==> config.mk <==
export PLATFORM = asap7
export DESIGN_NAME = cpu_eu_pipe
export DESIGN_NICKNAME = d
export VERILOG_FILES = /design/src/rtl/eu_pkg.sv /design/src/rtl/eu_regfile.sv /design/src/rtl/cpu_eu_pipe.sv
export SDC_FILE = /design/constraint.sdc
export NUM_CORES = 2
export LEC_CHECK = 0
export ABC_AREA = 1
export ABC_CLOCK_PERIOD_IN_PS = 660
export BUFFER_PORTS_ARGS = -buffer_cell BUFx4_ASAP7_75t_R
export CORE_MARGIN = 1
export CORE_UTILIZATION = 28
export CORNER = BC
export DETAILED_ROUTE_END_ITERATION = 8
export PLACE_DENSITY = 0.44
export SYNTH_ARGS = -nofsm -noshare
export SYNTH_HDL_FRONTEND = slang
export SYNTH_HIERARCHICAL = 1
export SYNTH_MINIMUM_KEEP_SIZE = 0
export SYNTH_SLANG_ARGS = --single-unit
==> constraint.sdc <==
# times in ps, capacitances in fF
create_clock -name clk -period 660 [get_ports clk]
set_clock_uncertainty 20 [all_clocks]
set_input_delay 99 -clock clk [delete_from_list [all_inputs] [get_ports clk]]
set_output_delay 99 -clock clk [all_outputs]
set_load 0.5 [all_outputs]
==> src/rtl/eu_pkg.sv <==
// -----------------------------------------------------------------------------
// eu_pkg -- shared definitions for the pipelined execution unit.
//   ALUOp encodings, R-type funct codes, the 4-bit ALU control enum and the
//   decoder that maps (ALUOp, funct) onto an ALU operation.
// -----------------------------------------------------------------------------
package eu_pkg;

  localparam logic [1:0] ALUOP_ADD   = 2'b00;
  localparam logic [1:0] ALUOP_SUB   = 2'b01;
  localparam logic [1:0] ALUOP_FUNCT = 2'b10;
  localparam logic [1:0] ALUOP_SLT   = 2'b11;

  localparam logic [5:0] FUNCT_MULT = 6'h18;
  localparam logic [5:0] FUNCT_ADD  = 6'h20;
  localparam logic [5:0] FUNCT_SUB  = 6'h22;
  localparam logic [5:0] FUNCT_AND  = 6'h24;
  localparam logic [5:0] FUNCT_OR   = 6'h25;
  localparam logic [5:0] FUNCT_NOR  = 6'h27;
  localparam logic [5:0] FUNCT_SLT  = 6'h2A;

  typedef enum logic [3:0] {
    ALU_AND  = 4'b0000,
    ALU_OR   = 4'b0001,
    ALU_ADD  = 4'b0010,
    ALU_SUB  = 4'b0110,
    ALU_SLT  = 4'b0111,
    ALU_MUL  = 4'b1000,
    ALU_NOR  = 4'b1100,
    ALU_NONE = 4'b1111    // unknown funct: result forced to zero
  } alu_ctrl_e;

  function automatic alu_ctrl_e alu_decode(input logic [1:0] aluop,
                                           input logic [5:0] funct);
    case (aluop)
      ALUOP_ADD: return ALU_ADD;
      ALUOP_SUB: return ALU_SUB;
      ALUOP_SLT: return ALU_SLT;
      default: begin
        case (funct)
          FUNCT_ADD:  return ALU_ADD;
          FUNCT_SUB:  return ALU_SUB;
          FUNCT_AND:  return ALU_AND;
          FUNCT_OR:   return ALU_OR;
          FUNCT_NOR:  return ALU_NOR;
          FUNCT_SLT:  return ALU_SLT;
          FUNCT_MULT: return ALU_MUL;
          default:    return ALU_NONE;
        endcase
      end
    endcase
  endfunction

endpackage

==> src/rtl/eu_regfile.sv <==
// -----------------------------------------------------------------------------
// eu_regfile -- 2**NREG_LOG2 x DATA_W register file.
//   clk, reset      : clock, synchronous active-high reset (clears every entry)
//   ra_a_i/rd_a_o   : asynchronous read port A
//   ra_b_i/rd_b_o   : asynchronous read port B
//   we_i/wa_i/wd_i  : synchronous write port; writes to entry 0 are dropped
// -----------------------------------------------------------------------------
module eu_regfile #(
  parameter int DATA_W    = 32,
  parameter int NREG_LOG2 = 5
) (
  input  logic                 clk,
  input  logic                 reset,
  input  logic [NREG_LOG2-1:0] ra_a_i,
  output logic [DATA_W-1:0]    rd_a_o,
  input  logic [NREG_LOG2-1:0] ra_b_i,
  output logic [DATA_W-1:0]    rd_b_o,
  input  logic                 we_i,
  input  logic [NREG_LOG2-1:0] wa_i,
  input  logic [DATA_W-1:0]    wd_i
);

  localparam int NREG = 2 ** NREG_LOG2;

  logic [DATA_W-1:0] regs_q [NREG];

  // NOTE: the array is built from flops rather than a RAM macro precisely so
  // that every entry can be cleared by reset; a RAM could not be reset.
  // NOTE: state is updated with non-blocking assignments so every flop samples
  // values from before the edge, independent of statement order.
  always_ff @(posedge clk) begin
    if (reset) begin
      for (int i = 0; i < NREG; i++) regs_q[i] <= '0;
    end else if (we_i && (wa_i != '0)) begin
      regs_q[wa_i] <= wd_i;
    end
  end

  // Entry 0 is never written and reset to zero, so it always reads zero.
  assign rd_a_o = regs_q[ra_a_i];
  assign rd_b_o = regs_q[ra_b_i];

endmodule

==> src/rtl/cpu_eu_pipe.sv <==
// -----------------------------------------------------------------------------
// cpu_eu_pipe -- two-stage (EX, EX/WB) execution unit.
//   clk, reset           : clock, synchronous active-high reset
//   in_valid / in_ready  : instruction handshake (in_ready low only while busy)
//   RegDst, ALUSrc, RegWrite, MemtoReg, ALUOp, Instruction : decoded controls
//   SEImm                : sign-extended immediate of the presented instruction
//   RAM_Address, Data_to_Ram, Zero, out_valid : registered EX/WB stage outputs
//   Data_from_Ram        : RAM read data, used during the out_valid cycle
//   busy                 : iterative multiply in progress
// Optional feature: define CPU_EU_PIPE_MULT_EN to build the shift-add
// multiplier (funct 0x18); otherwise funct 0x18 yields 0 and busy is tied low.
// -----------------------------------------------------------------------------
module cpu_eu_pipe
  import eu_pkg::*;
#(
  parameter int DATA_W    = 32,
  parameter int NREG_LOG2 = 5
) (
  input  logic              clk,
  input  logic              reset,
  input  logic              in_valid,
  output logic              in_ready,
  input  logic              RegDst,
  input  logic              ALUSrc,
  input  logic              RegWrite,
  input  logic              MemtoReg,
  input  logic [1:0]        ALUOp,
  input  logic [25:0]       Instruction,
  output logic [DATA_W-1:0] SEImm,
  output logic [DATA_W-1:0] RAM_Address,
  output logic [DATA_W-1:0] Data_to_Ram,
  output logic              out_valid,
  input  logic [DATA_W-1:0] Data_from_Ram,
  output logic              Zero,
  output logic              busy
);

  logic [NREG_LOG2-1:0] rs_idx, rt_idx, rd_idx;
  logic [63:0]          imm_ext;
  assign rs_idx  = Instruction[21 +: NREG_LOG2];
  assign rt_idx  = Instruction[16 +: NREG_LOG2];
  assign rd_idx  = Instruction[11 +: NREG_LOG2];
  assign imm_ext = {{48{Instruction[15]}}, Instruction[15:0]};
  assign SEImm   = imm_ext[DATA_W-1:0];

  // EX/WB stage register
  logic                 wb_valid_q, wb_valid_d;
  logic [DATA_W-1:0]    wb_res_q, wb_res_d;
  logic [DATA_W-1:0]    wb_rt_q, wb_rt_d;
  logic                 wb_zero_q, wb_zero_d;
  logic                 wb_we_q, wb_we_d;
  logic                 wb_mem_q, wb_mem_d;
  logic [NREG_LOG2-1:0] wb_dst_q, wb_dst_d;

  logic [DATA_W-1:0] wb_wdata, rf_a, rf_b, rs_val, rt_val, alu_b, alu_res;
  logic              wb_fwd, accept;
  alu_ctrl_e         alu_ctrl;

  assign wb_wdata = wb_mem_q ? Data_from_Ram : wb_res_q;
  // Register 0 is never a forwarding source: its writes are discarded.
  assign wb_fwd   = wb_valid_q && wb_we_q && (wb_dst_q != '0);

  eu_regfile #(.DATA_W(DATA_W), .NREG_LOG2(NREG_LOG2)) u_regfile (
    .clk    (clk),
    .reset  (reset),
    .ra_a_i (rs_idx),
    .rd_a_o (rf_a),
    .ra_b_i (rt_idx),
    .rd_b_o (rf_b),
    .we_i   (wb_valid_q && wb_we_q),
    .wa_i   (wb_dst_q),
    .wd_i   (wb_wdata)
  );

  // The WB write lands at the same edge that accepts the next instruction,
  // so a matching read must see the in-flight write data instead.
  assign rs_val   = (wb_fwd && (wb_dst_q == rs_idx)) ? wb_wdata : rf_a;
  assign rt_val   = (wb_fwd && (wb_dst_q == rt_idx)) ? wb_wdata : rf_b;
  assign alu_b    = ALUSrc ? SEImm : rt_val;
  assign alu_ctrl = alu_decode(ALUOp, Instruction[5:0]);

  always_comb begin
    case (alu_ctrl)
      ALU_ADD: alu_res = rs_val + alu_b;
      ALU_SUB: alu_res = rs_val - alu_b;
      ALU_AND: alu_res = rs_val & alu_b;
      ALU_OR:  alu_res = rs_val | alu_b;
      ALU_NOR: alu_res = ~(rs_val | alu_b);
      ALU_SLT: alu_res = {{(DATA_W-1){1'b0}}, $signed(rs_val) < $signed(alu_b)};
      default: alu_res = '0;
    endcase
  end

  // Multiplier hand-off into the EX/WB stage
  logic                 is_mul, mul_done, mul_we;
  logic [DATA_W-1:0]    mul_res, mul_rt;
  logic [NREG_LOG2-1:0] mul_dst;

`ifdef CPU_EU_PIPE_MULT_EN
  localparam int CNT_W = $clog2(DATA_W);

  logic                 busy_q;
  logic [CNT_W-1:0]     cnt_q;
  logic [DATA_W-1:0]    mcand_q, mplier_q, acc_q, mrt_q, acc_step;
  logic [NREG_LOG2-1:0] mdst_q;
  logic                 mwe_q;

  assign acc_step = mplier_q[0] ? (acc_q + mcand_q) : acc_q;
  assign is_mul   = (alu_ctrl == ALU_MUL);
  // The final shift-add step is folded into the cycle that hands off the
  // product, giving exactly DATA_W busy cycles.
  assign mul_done = busy_q && (cnt_q == '0);
  assign mul_res  = acc_step;
  assign mul_rt   = mrt_q;
  assign mul_dst  = mdst_q;
  assign mul_we   = mwe_q;
  assign busy     = busy_q;

  always_ff @(posedge clk) begin
    if (reset) begin
      busy_q <= 1'b0;
      cnt_q  <= '0;
    end else if (accept && is_mul) begin
      busy_q <= 1'b1;
      cnt_q  <= CNT_W'(DATA_W - 1);
    end else if (busy_q) begin
      if (cnt_q == '0) busy_q <= 1'b0;
      else             cnt_q  <= cnt_q - 1'b1;
    end
  end

  // Operand/accumulator registers are qualified by busy_q and need no reset.
  always_ff @(posedge clk) begin
    if (accept && is_mul) begin
      mcand_q  <= rs_val;
      mplier_q <= alu_b;
      acc_q    <= '0;
      mrt_q    <= rt_val;
      mdst_q   <= rd_idx;
      mwe_q    <= RegWrite;
    end else if (busy_q) begin
      acc_q    <= acc_step;
      mcand_q  <= mcand_q << 1;
      mplier_q <= mplier_q >> 1;
    end
  end
`else
  assign is_mul   = 1'b0;
  assign mul_done = 1'b0;
  assign mul_res  = '0;
  assign mul_rt   = '0;
  assign mul_dst  = '0;
  assign mul_we   = 1'b0;
  assign busy     = 1'b0;
`endif

  assign in_ready = ~busy;
  assign accept   = in_valid && in_ready;

  // NOTE: every _d gets a default (bubble, hold outputs) before the branches
  // so no path leaves a variable unassigned and no latch is inferred.
  always_comb begin
    wb_valid_d = 1'b0;
    wb_res_d   = wb_res_q;
    wb_rt_d    = wb_rt_q;
    wb_zero_d  = wb_zero_q;
    wb_we_d    = wb_we_q;
    wb_mem_d   = wb_mem_q;
    wb_dst_d   = wb_dst_q;
    if (mul_done) begin
      wb_valid_d = 1'b1;
      wb_res_d   = mul_res;
      wb_rt_d    = mul_rt;
      wb_zero_d  = (mul_res == '0);
      wb_we_d    = mul_we;
      wb_mem_d   = 1'b0;
      wb_dst_d   = mul_dst;
    end else if (accept && !is_mul) begin
      wb_valid_d = 1'b1;
      wb_res_d   = alu_res;
      wb_rt_d    = rt_val;
      wb_zero_d  = (alu_res == '0);
      wb_we_d    = RegWrite;
      wb_mem_d   = MemtoReg;
      wb_dst_d   = RegDst ? rd_idx : rt_idx;
    end
  end

  always_ff @(posedge clk) begin
    if (reset) begin
      wb_valid_q <= 1'b0;
      wb_res_q   <= '0;
      wb_rt_q    <= '0;
      wb_zero_q  <= 1'b0;
      wb_we_q    <= 1'b0;
      wb_mem_q   <= 1'b0;
      wb_dst_q   <= '0;
    end else begin
      wb_valid_q <= wb_valid_d;
      wb_res_q   <= wb_res_d;
      wb_rt_q    <= wb_rt_d;
      wb_zero_q  <= wb_zero_d;
      wb_we_q    <= wb_we_d;
      wb_mem_q   <= wb_mem_d;
      wb_dst_q   <= wb_dst_d;
    end
  end

  assign out_valid   = wb_valid_q;
  assign RAM_Address = wb_res_q;
  assign Data_to_Ram = wb_rt_q;
  assign Zero        = wb_zero_q;

endmodule

After elaboration in Yosys (flattened, before gate mapping):

Memory sizes are Yosys's and may differ from the RTL's.
Cells that the tools add are included.

* add/sub/neg operators: 2
* $lt $le $gt $ge: 1
* equality and inequality tests: 16
* multiplexer cells: 17
* bitwise logic cells: 3
* reductions and logical operators: 9

Operator list (count)
* 32-bit one-hot mux with 6 select lines: 1
* 32-bit two-way mux: 5
* 6-bit equality test, second input constant: 6
* 32-bit adder: 1
* 32-bit AND: 1
* 32-bit zero test: 1
* 32-bit less-than comparator: 1
* 32-bit NOT: 1
* 32-bit OR: 1
* 32-bit OR reduction: 1
* 32-bit subtractor: 1
* 4-bit one-hot mux with 7 select lines: 1
* 4-bit one-hot mux with 3 select lines: 1
* 5-bit equality test: 2
* 5-bit two-way mux: 2
* 4-bit by 3-bit equality test with 1-bit output, second input constant: 2
* 1-bit two-way mux: 7
* 6-bit by 5-bit equality test with 1-bit output, second input constant: 1
* 5-bit nonzero test: 1
* 4-bit by 1-bit equality test with 1-bit output, second input constant: 1
* 4-bit by 2-bit equality test with 1-bit output, second input constant: 1
* 4-bit equality test, second input constant: 1
* 1-bit logical AND: 4
* 4-bit zero test: 1
* 3 further kinds: 3

* bits in registers: 73
* RAM bits: 1024
* output and inout bits: 100
* logic and storage cells: 56
* memories kept: 1

Memory list
* u_regfile.regs_q: words 32, width 32, read ports 2, clocked after Yosys merged registers in 0, wr ports 32, RTL line eu_regfile.sv:25 `logic [DATA_W-1:0] regs_q [NREG];`

Depth between registers and ports, before layout:

* depth after elaboration: 9
* gate-level depth with buffers: 33
* mapped depth without buffers: 30

Modules after synthesis:

The synthesis kept the hierarchy.

Modules (own cells, without submodules)
* eu_regfile: instances 1, cells each 7944, area each 986.789 sq um
* cpu_eu_pipe: instances 1, cells each 2238, area each 230.189 sq um

Least setup slack after synthesis:

Ideal clock, no wire load.

* kind: input port to flip-flop
* start: input Instruction[16]
* end: register wb_zero_q, in the netlist Zero
* setup time: 11.2 ps
* arrival time: 526.7 ps
* data required time: 628.8 ps
* path slack: 102.0 ps
* stages on the path: 30
* path buffers: 3
* path through: BUFx3 BUFx2 NAND2x1 BUFx2 NOR2x1 OAI21x1 AOI21x1 OAI21x1 NAND2x1 AOI21x1 OAI21x1 NAND2x1 INVx1 FAx1 INVx1 AOI21x1 OAI21x1 INVx1 NAND2x1 AOI21x1 NOR2x1 AND2x2 OAI21x1 NOR2x1 NAND2x1 NOR2x1 NAND2x1 NOR2x1 NAND3x1 AOI21x1

RTL lines
* from (decl): RTL line cpu_eu_pipe.sv:28 `input logic [25:0] Instruction,`
* memory 32 x 32 bit *
* net rf_b[1]: RTL line cpu_eu_pipe.sv:55 `logic [DATA_W-1:0] wb_wdata, rf_a, rf_b, rs_val, rt_val, alu_b, alu_res;`
* 32-bit two-way mux *: RTL line cpu_eu_pipe.sv:78 `assign rt_val = (wb_fwd && (wb_dst_q == rt_idx)) ? wb_wdata : rf_b;`
* 32-bit two-way mux *: RTL line cpu_eu_pipe.sv:79 `assign alu_b = ALUSrc ? SEImm : rt_val;`
* branches (longest 2 deep; another with 32-bit subtractor)
* 32-bit one-hot mux with 6 select lines *: RTL line cpu_eu_pipe.sv:83 `case (alu_ctrl)`
* 32-bit zero test *: RTL line cpu_eu_pipe.sv:182 `wb_zero_d = (alu_res == '0);`
* to (signal assigned): RTL line cpu_eu_pipe.sv:202 `wb_zero_q <= wb_zero_d;`
* to (decl): RTL line cpu_eu_pipe.sv:50 `logic wb_zero_q, wb_zero_d;`

Mark *: on every way through the listed nets, which the timed path passes.
A chain may end at the register's enable or synchronous reset.

Final worst setup path:

* start: input Instruction[21]
* end: register wb_zero_q, in the netlist Zero

RTL lines
* memory 32 x 32 bit *
* net rf_a[26]: RTL line cpu_eu_pipe.sv:55
* 32-bit two-way mux *: RTL line cpu_eu_pipe.sv:77 `assign rs_val = (wb_fwd && (wb_dst_q == rs_idx)) ? wb_wdata : rf_a;`
* branches (longest 2 deep; another with 32-bit subtractor)
* 32-bit one-hot mux with 6 select lines *: RTL line cpu_eu_pipe.sv:83
* 32-bit zero test *: RTL line cpu_eu_pipe.sv:182

Marked as above.

==> results.rst <==
.. list-table::
   :header-rows: 1

   * - Metric
     - Value
   * - Die area
     - 4610 µm²
   * - Syn Area/Cell
     - 0.120 µm²
   * - Layout overhead on the synthesized area
     - 4.09%
   * - Final Cell Area
     - 1270 µm²
   * - Final-report setup violation count
     - 0
   * - Number of cells produced by synthesis
     - 10182
   * - Number of cell rows
     - 243
   * - Routed wire length
     - 40700 µm
   * - Overflow left after global routing
     - 0
   * - Count of clock tree sinks
     - 1065
   * - Fraction of layout cells with a size suffix above 1
     - 16.0%
   * - Kind of launch point of the worst setup path
     - primary input
   * - Start point of the critical path
     - Instruction[21]
   * - Outcome
     - complete, no violations
   * - Post-DR wirelength/cell
     - 3.78 µm
   * - Arrival time of data at the critical path endpoint
     - 676 ps
   * - Max rail drop VDD
     - 0.00377 V
   * - Worst-case headroom to the max-slew limit
     - 15.1%
   * - CTS Root Buffer Type
     - BUFx16f_ASAP7_75t_R
   * - Post-synthesis sequential element count
     - 1065
   * - Accumulated negative setup slack
     - 0 ps
   * - Total CTS buffers
     - 61
   * - Wire length of the first global-routing pass
     - 56700 µm
   * - Worst-case clock buffer depth
     - 3
   * - Cell Pwr Density
     - 5180 nW/µm²
   * - Startpoint of the worst hold path
     - u_regfile/regs_q[15][8]$_SDFFCE_PN0P_
   * - Post-Synthesis Net Count
     - 10251
   * - Register area share after synthesis
     - 25.5%
   * - Die W
     - 67.9 µm
   * - Initial standard-cell utilization of the core
     - 28.2%
   * - Post-CTS resize count
     - 0
   * - Maximum clock frequency
     - 1620 MHz
   * - Critical-path maximum fanout
     - 33
   * - End point of the worst hold path
     - u_regfile/regs_q[15][8]$_SDFFCE_PN0P_
   * - Reported max-cap violation count
     - 0
   * - Number of routed nets with antenna violations
     - 0
   * - Reg-to-reg critical path endpoint
     - Zero$_SDFFE_PP0P_
   * - Number of failing hold endpoints at the final stage
     - 0
   * - Worst min-delay path class
     - reg -> reg
   * - RD Place Congestion
     - 0.625
   * - CP max-delay cell
     - INVx6_ASAP7_75t_R
   * - Mapped cell area
     - 1220 µm²
   * - Overall power
     - 0.00656 W
   * - Worst setup path category
     - in -> reg
   * - Total number of nets in the final design
     - 10064
   * - Clock input transition at the sequential cells of the worst setup and hold paths
     - 14 ps
   * - Number of cells on the worst reg-to-reg path
     - 22
   * - Total core area
     - 4320 µm²
   * - Slew Limit Fails
     - 0
   * - DP Cell Count
     - 10656
   * - Drt first-iter violations
     - 1109
   * - Cell variety after synth
     - 45
   * - Worst slew pin tran
     - 272 ps
   * - Startpoint of the worst register-to-register path
     - wb_we_q$_SDFFE_PP0P_
   * - CTS tree
     - done
   * - Total inserted antenna cells
     - 0
   * - Total Routing Usage GR
     - 10.3%
   * - WL M2
     - 17400 µm
   * - DR WL M4
     - 3380 µm
   * - HPWL Detailed
     - 30800 µm
   * - Area after detailed placement
     - 1230 µm²
   * - Vias in the first global route
     - 79031
   * - Pin count of the biggest net entering global routing
     - 117
   * - Vias per Instance
     - 8.50
   * - H-Tree Depth
     - 2
   * - Proportion of register bits with asynchronous set or reset after synthesis
     - 0%
   * - Commonest register cell after synthesis
     - DFFHQNx1_ASAP7_75t_R
   * - Y dimension of the die
     - 67.9 µm
   * - Delay of the slowest cell on the worst path
     - 35 ps
   * - Number of buffers added on ports
     - 164
   * - Num ports
     - 167
   * - Shortest period the worst path allows
     - 617 ps
   * - Final Cycle Share
     - 93.5%
   * - Length of routed M3 wiring
     - 19400 µm
   * - DRC
     - 0
   * - RSZ-0062 raised after global routing
     - no
   * - Worst-case register-to-register setup slack
     - 120 ps
   * - First drt pass iteration count
     - 5
   * - Clock latency on the worst-skew pair
     - 95 ps
   * - CP required
     - 719 ps
   * - Type of destination of the critical path
     - register
   * - Hold Path Stages
     - 1
   * - Leakage power figure
     - 795 nW
   * - Via count
     - 91613
   * - Number of warnings issued by yosys
     - 33
   * - Final non-filler cell total
     - 10777
   * - Crit-path most repeated cell
     - AOI21x1_ASAP7_75t_R
[cell families (layout without fill, tap and decap cells)]
| family | after synthesis | count (layout) | share of synthesized area (%) |
|---|---|---|---|
| compound gates | 3717 | 3717 | 36.8 |
| xor+xnor | 28 | 28 | 0.371 |
| fa+ha+maj | 14 | 14 | 0.163 |
| buf+inv | 2066 | 1930 | 10.7 |
| flops | 1065 | 1065 | 25.5 |
| other cells | 2 | 2 | 0.00719 |
| simple gates | 3290 | 3290 | 26.5 |
[worst max-delay path by stage]
stage | endpoint | cells after the start
2_1_floorplan | Zero$_SDFFE_PP0P_ | 30
3_3_place_gp | Zero$_SDFFE_PP0P_ | 29
3_5_place_dp | Zero$_SDFFE_PP0P_ | 29
4_1_cts | Zero$_SDFFE_PP0P_ | 29
5_1_grt | Zero$_SDFFE_PP0P_ | 29
6_report | Zero$_SDFFE_PP0P_ | 29
[cells in the mapped netlist, drive strengths merged, types with 2 or more instances]
cell	count	area, µm²
OAI21	1857	217
NAND2	1250	112
INV	1134	50.1
DFFHQN	1065	311
AOI21	1054	123
BUF	932	79.9
NOR2	874	77.3
AND2	576	50.6
OAI22	576	84.0
NAND3	376	60.7
OR4	129	13.2
AO21	103	9.03
OA21	58	5.92
AND3	33	2.89
OA211	31	3.62
NOR3	20	3.21
XOR2	20	3.21
AO32	18	2.10
OR2	16	1.40
OR3	16	1.40
MAJ	12	1.57
AO221	8	1.17
AOI211	8	1.40
XNOR2	8	1.31
AOI22	4	0.583
FA	2	0.408
[power by group]
group | internal (W) | switching, W
clock network | 0.00152 | 0.000981
registers | 0.00245 | 0.0000110
logic | 0.000452 | 0.00115
total | 0.00442 | 0.00214
[worst max-delay path, delay by kind of cell]
| family | cells | cell delay (ps) |
|---|---|---|
| simple gates | 12 | 200 |
| buf+inv | 6 | 134 |
| compound gates | 11 | 144 |
[layer usage]
layer | track usage [%] | vias to the layer above
M5 | 1.03 | 2
M1 | - | 33245
M2 | 25.6 | 53388
M7 | 0 | -
M6 | 0 | 2
M3 | 20.5 | 4689
M4 | 2.71 | 287
[cells in the final DEF (no fill, tap or decap), types with 13 or more instances in the layout]
| cell type | n |
|---|---|
| BUFx12_ASAP7_75t_R | 13 |
| DFFHQNx1_ASAP7_75t_R | 1064 |
| BUFx4_ASAP7_75t_R | 160 |
| NAND3x1_ASAP7_75t_R | 373 |
| OR3x1_ASAP7_75t_R | 16 |
| NOR2x2_ASAP7_75t_R | 15 |
| NAND2x2_ASAP7_75t_R | 45 |
| OR4x1_ASAP7_75t_R | 129 |
| AO32x1_ASAP7_75t_R | 18 |
| BUFx4f_ASAP7_75t_R | 19 |
| BUFx24_ASAP7_75t_R | 65 |
| OAI21x1_ASAP7_75t_R | 1857 |
| OA211x2_ASAP7_75t_R | 31 |
| OA21x2_ASAP7_75t_R | 58 |
| BUFx2_ASAP7_75t_R | 14 |
| OR2x2_ASAP7_75t_R | 16 |
| AND2x2_ASAP7_75t_R | 573 |
| OAI22x1_ASAP7_75t_R | 576 |
| INVx2_ASAP7_75t_R | 16 |
| XOR2x2_ASAP7_75t_R | 20 |
| AO21x1_ASAP7_75t_R | 102 |
| BUFx6f_ASAP7_75t_R | 161 |
| AND3x1_ASAP7_75t_R | 30 |
| AOI21x1_ASAP7_75t_R | 1054 |
| NAND2x1_ASAP7_75t_R | 1205 |
| NOR2x1_ASAP7_75t_R | 859 |
| BUFx3_ASAP7_75t_R | 349 |
| NOR3x1_ASAP7_75t_R | 20 |
| INVx1_ASAP7_75t_R | 1107 |
[flip-flops by register name (all words and copies together), names as in the netlist]
signal            count
Data_to_Ram          32
Zero                  1
RAM_Address          32
wb_we_q               1
u_regfile/regs_q    992
wb_dst_q              5
wb_mem_q              1
out_valid             1
[metrics by stage]
step	hold WS, ps	setup WS [ps]	util (%)
after detailed placement	14.4	-26.7	28.5
after floorplan	13.4	102	-
after CTS	0.501	91.8	29.3
after global placement	14.1	-19.2	28.5
after global routing	15.1	21.7	29.3
final	14.4	42.6	29.3
[cell type report]
type                    count  area [µm²]
tie cells                   2      0.0875
clock inverters            12        1.82
clock buffers             102        33.6
multi-input cells        7049         777
fillers                 19487        3060
inverters                1134        50.6
repair buffers            682        72.0
well taps                 731        21.3
flip-flops and latches   1065         311
[repair_timing]
action	CTS	global route
hold buffers	7	0
setup buffers	0	0
setup endpoints to repair	0	0
hold endpoints to repair	19	0
No activity file was read; power rests on OpenSTA's default activity.
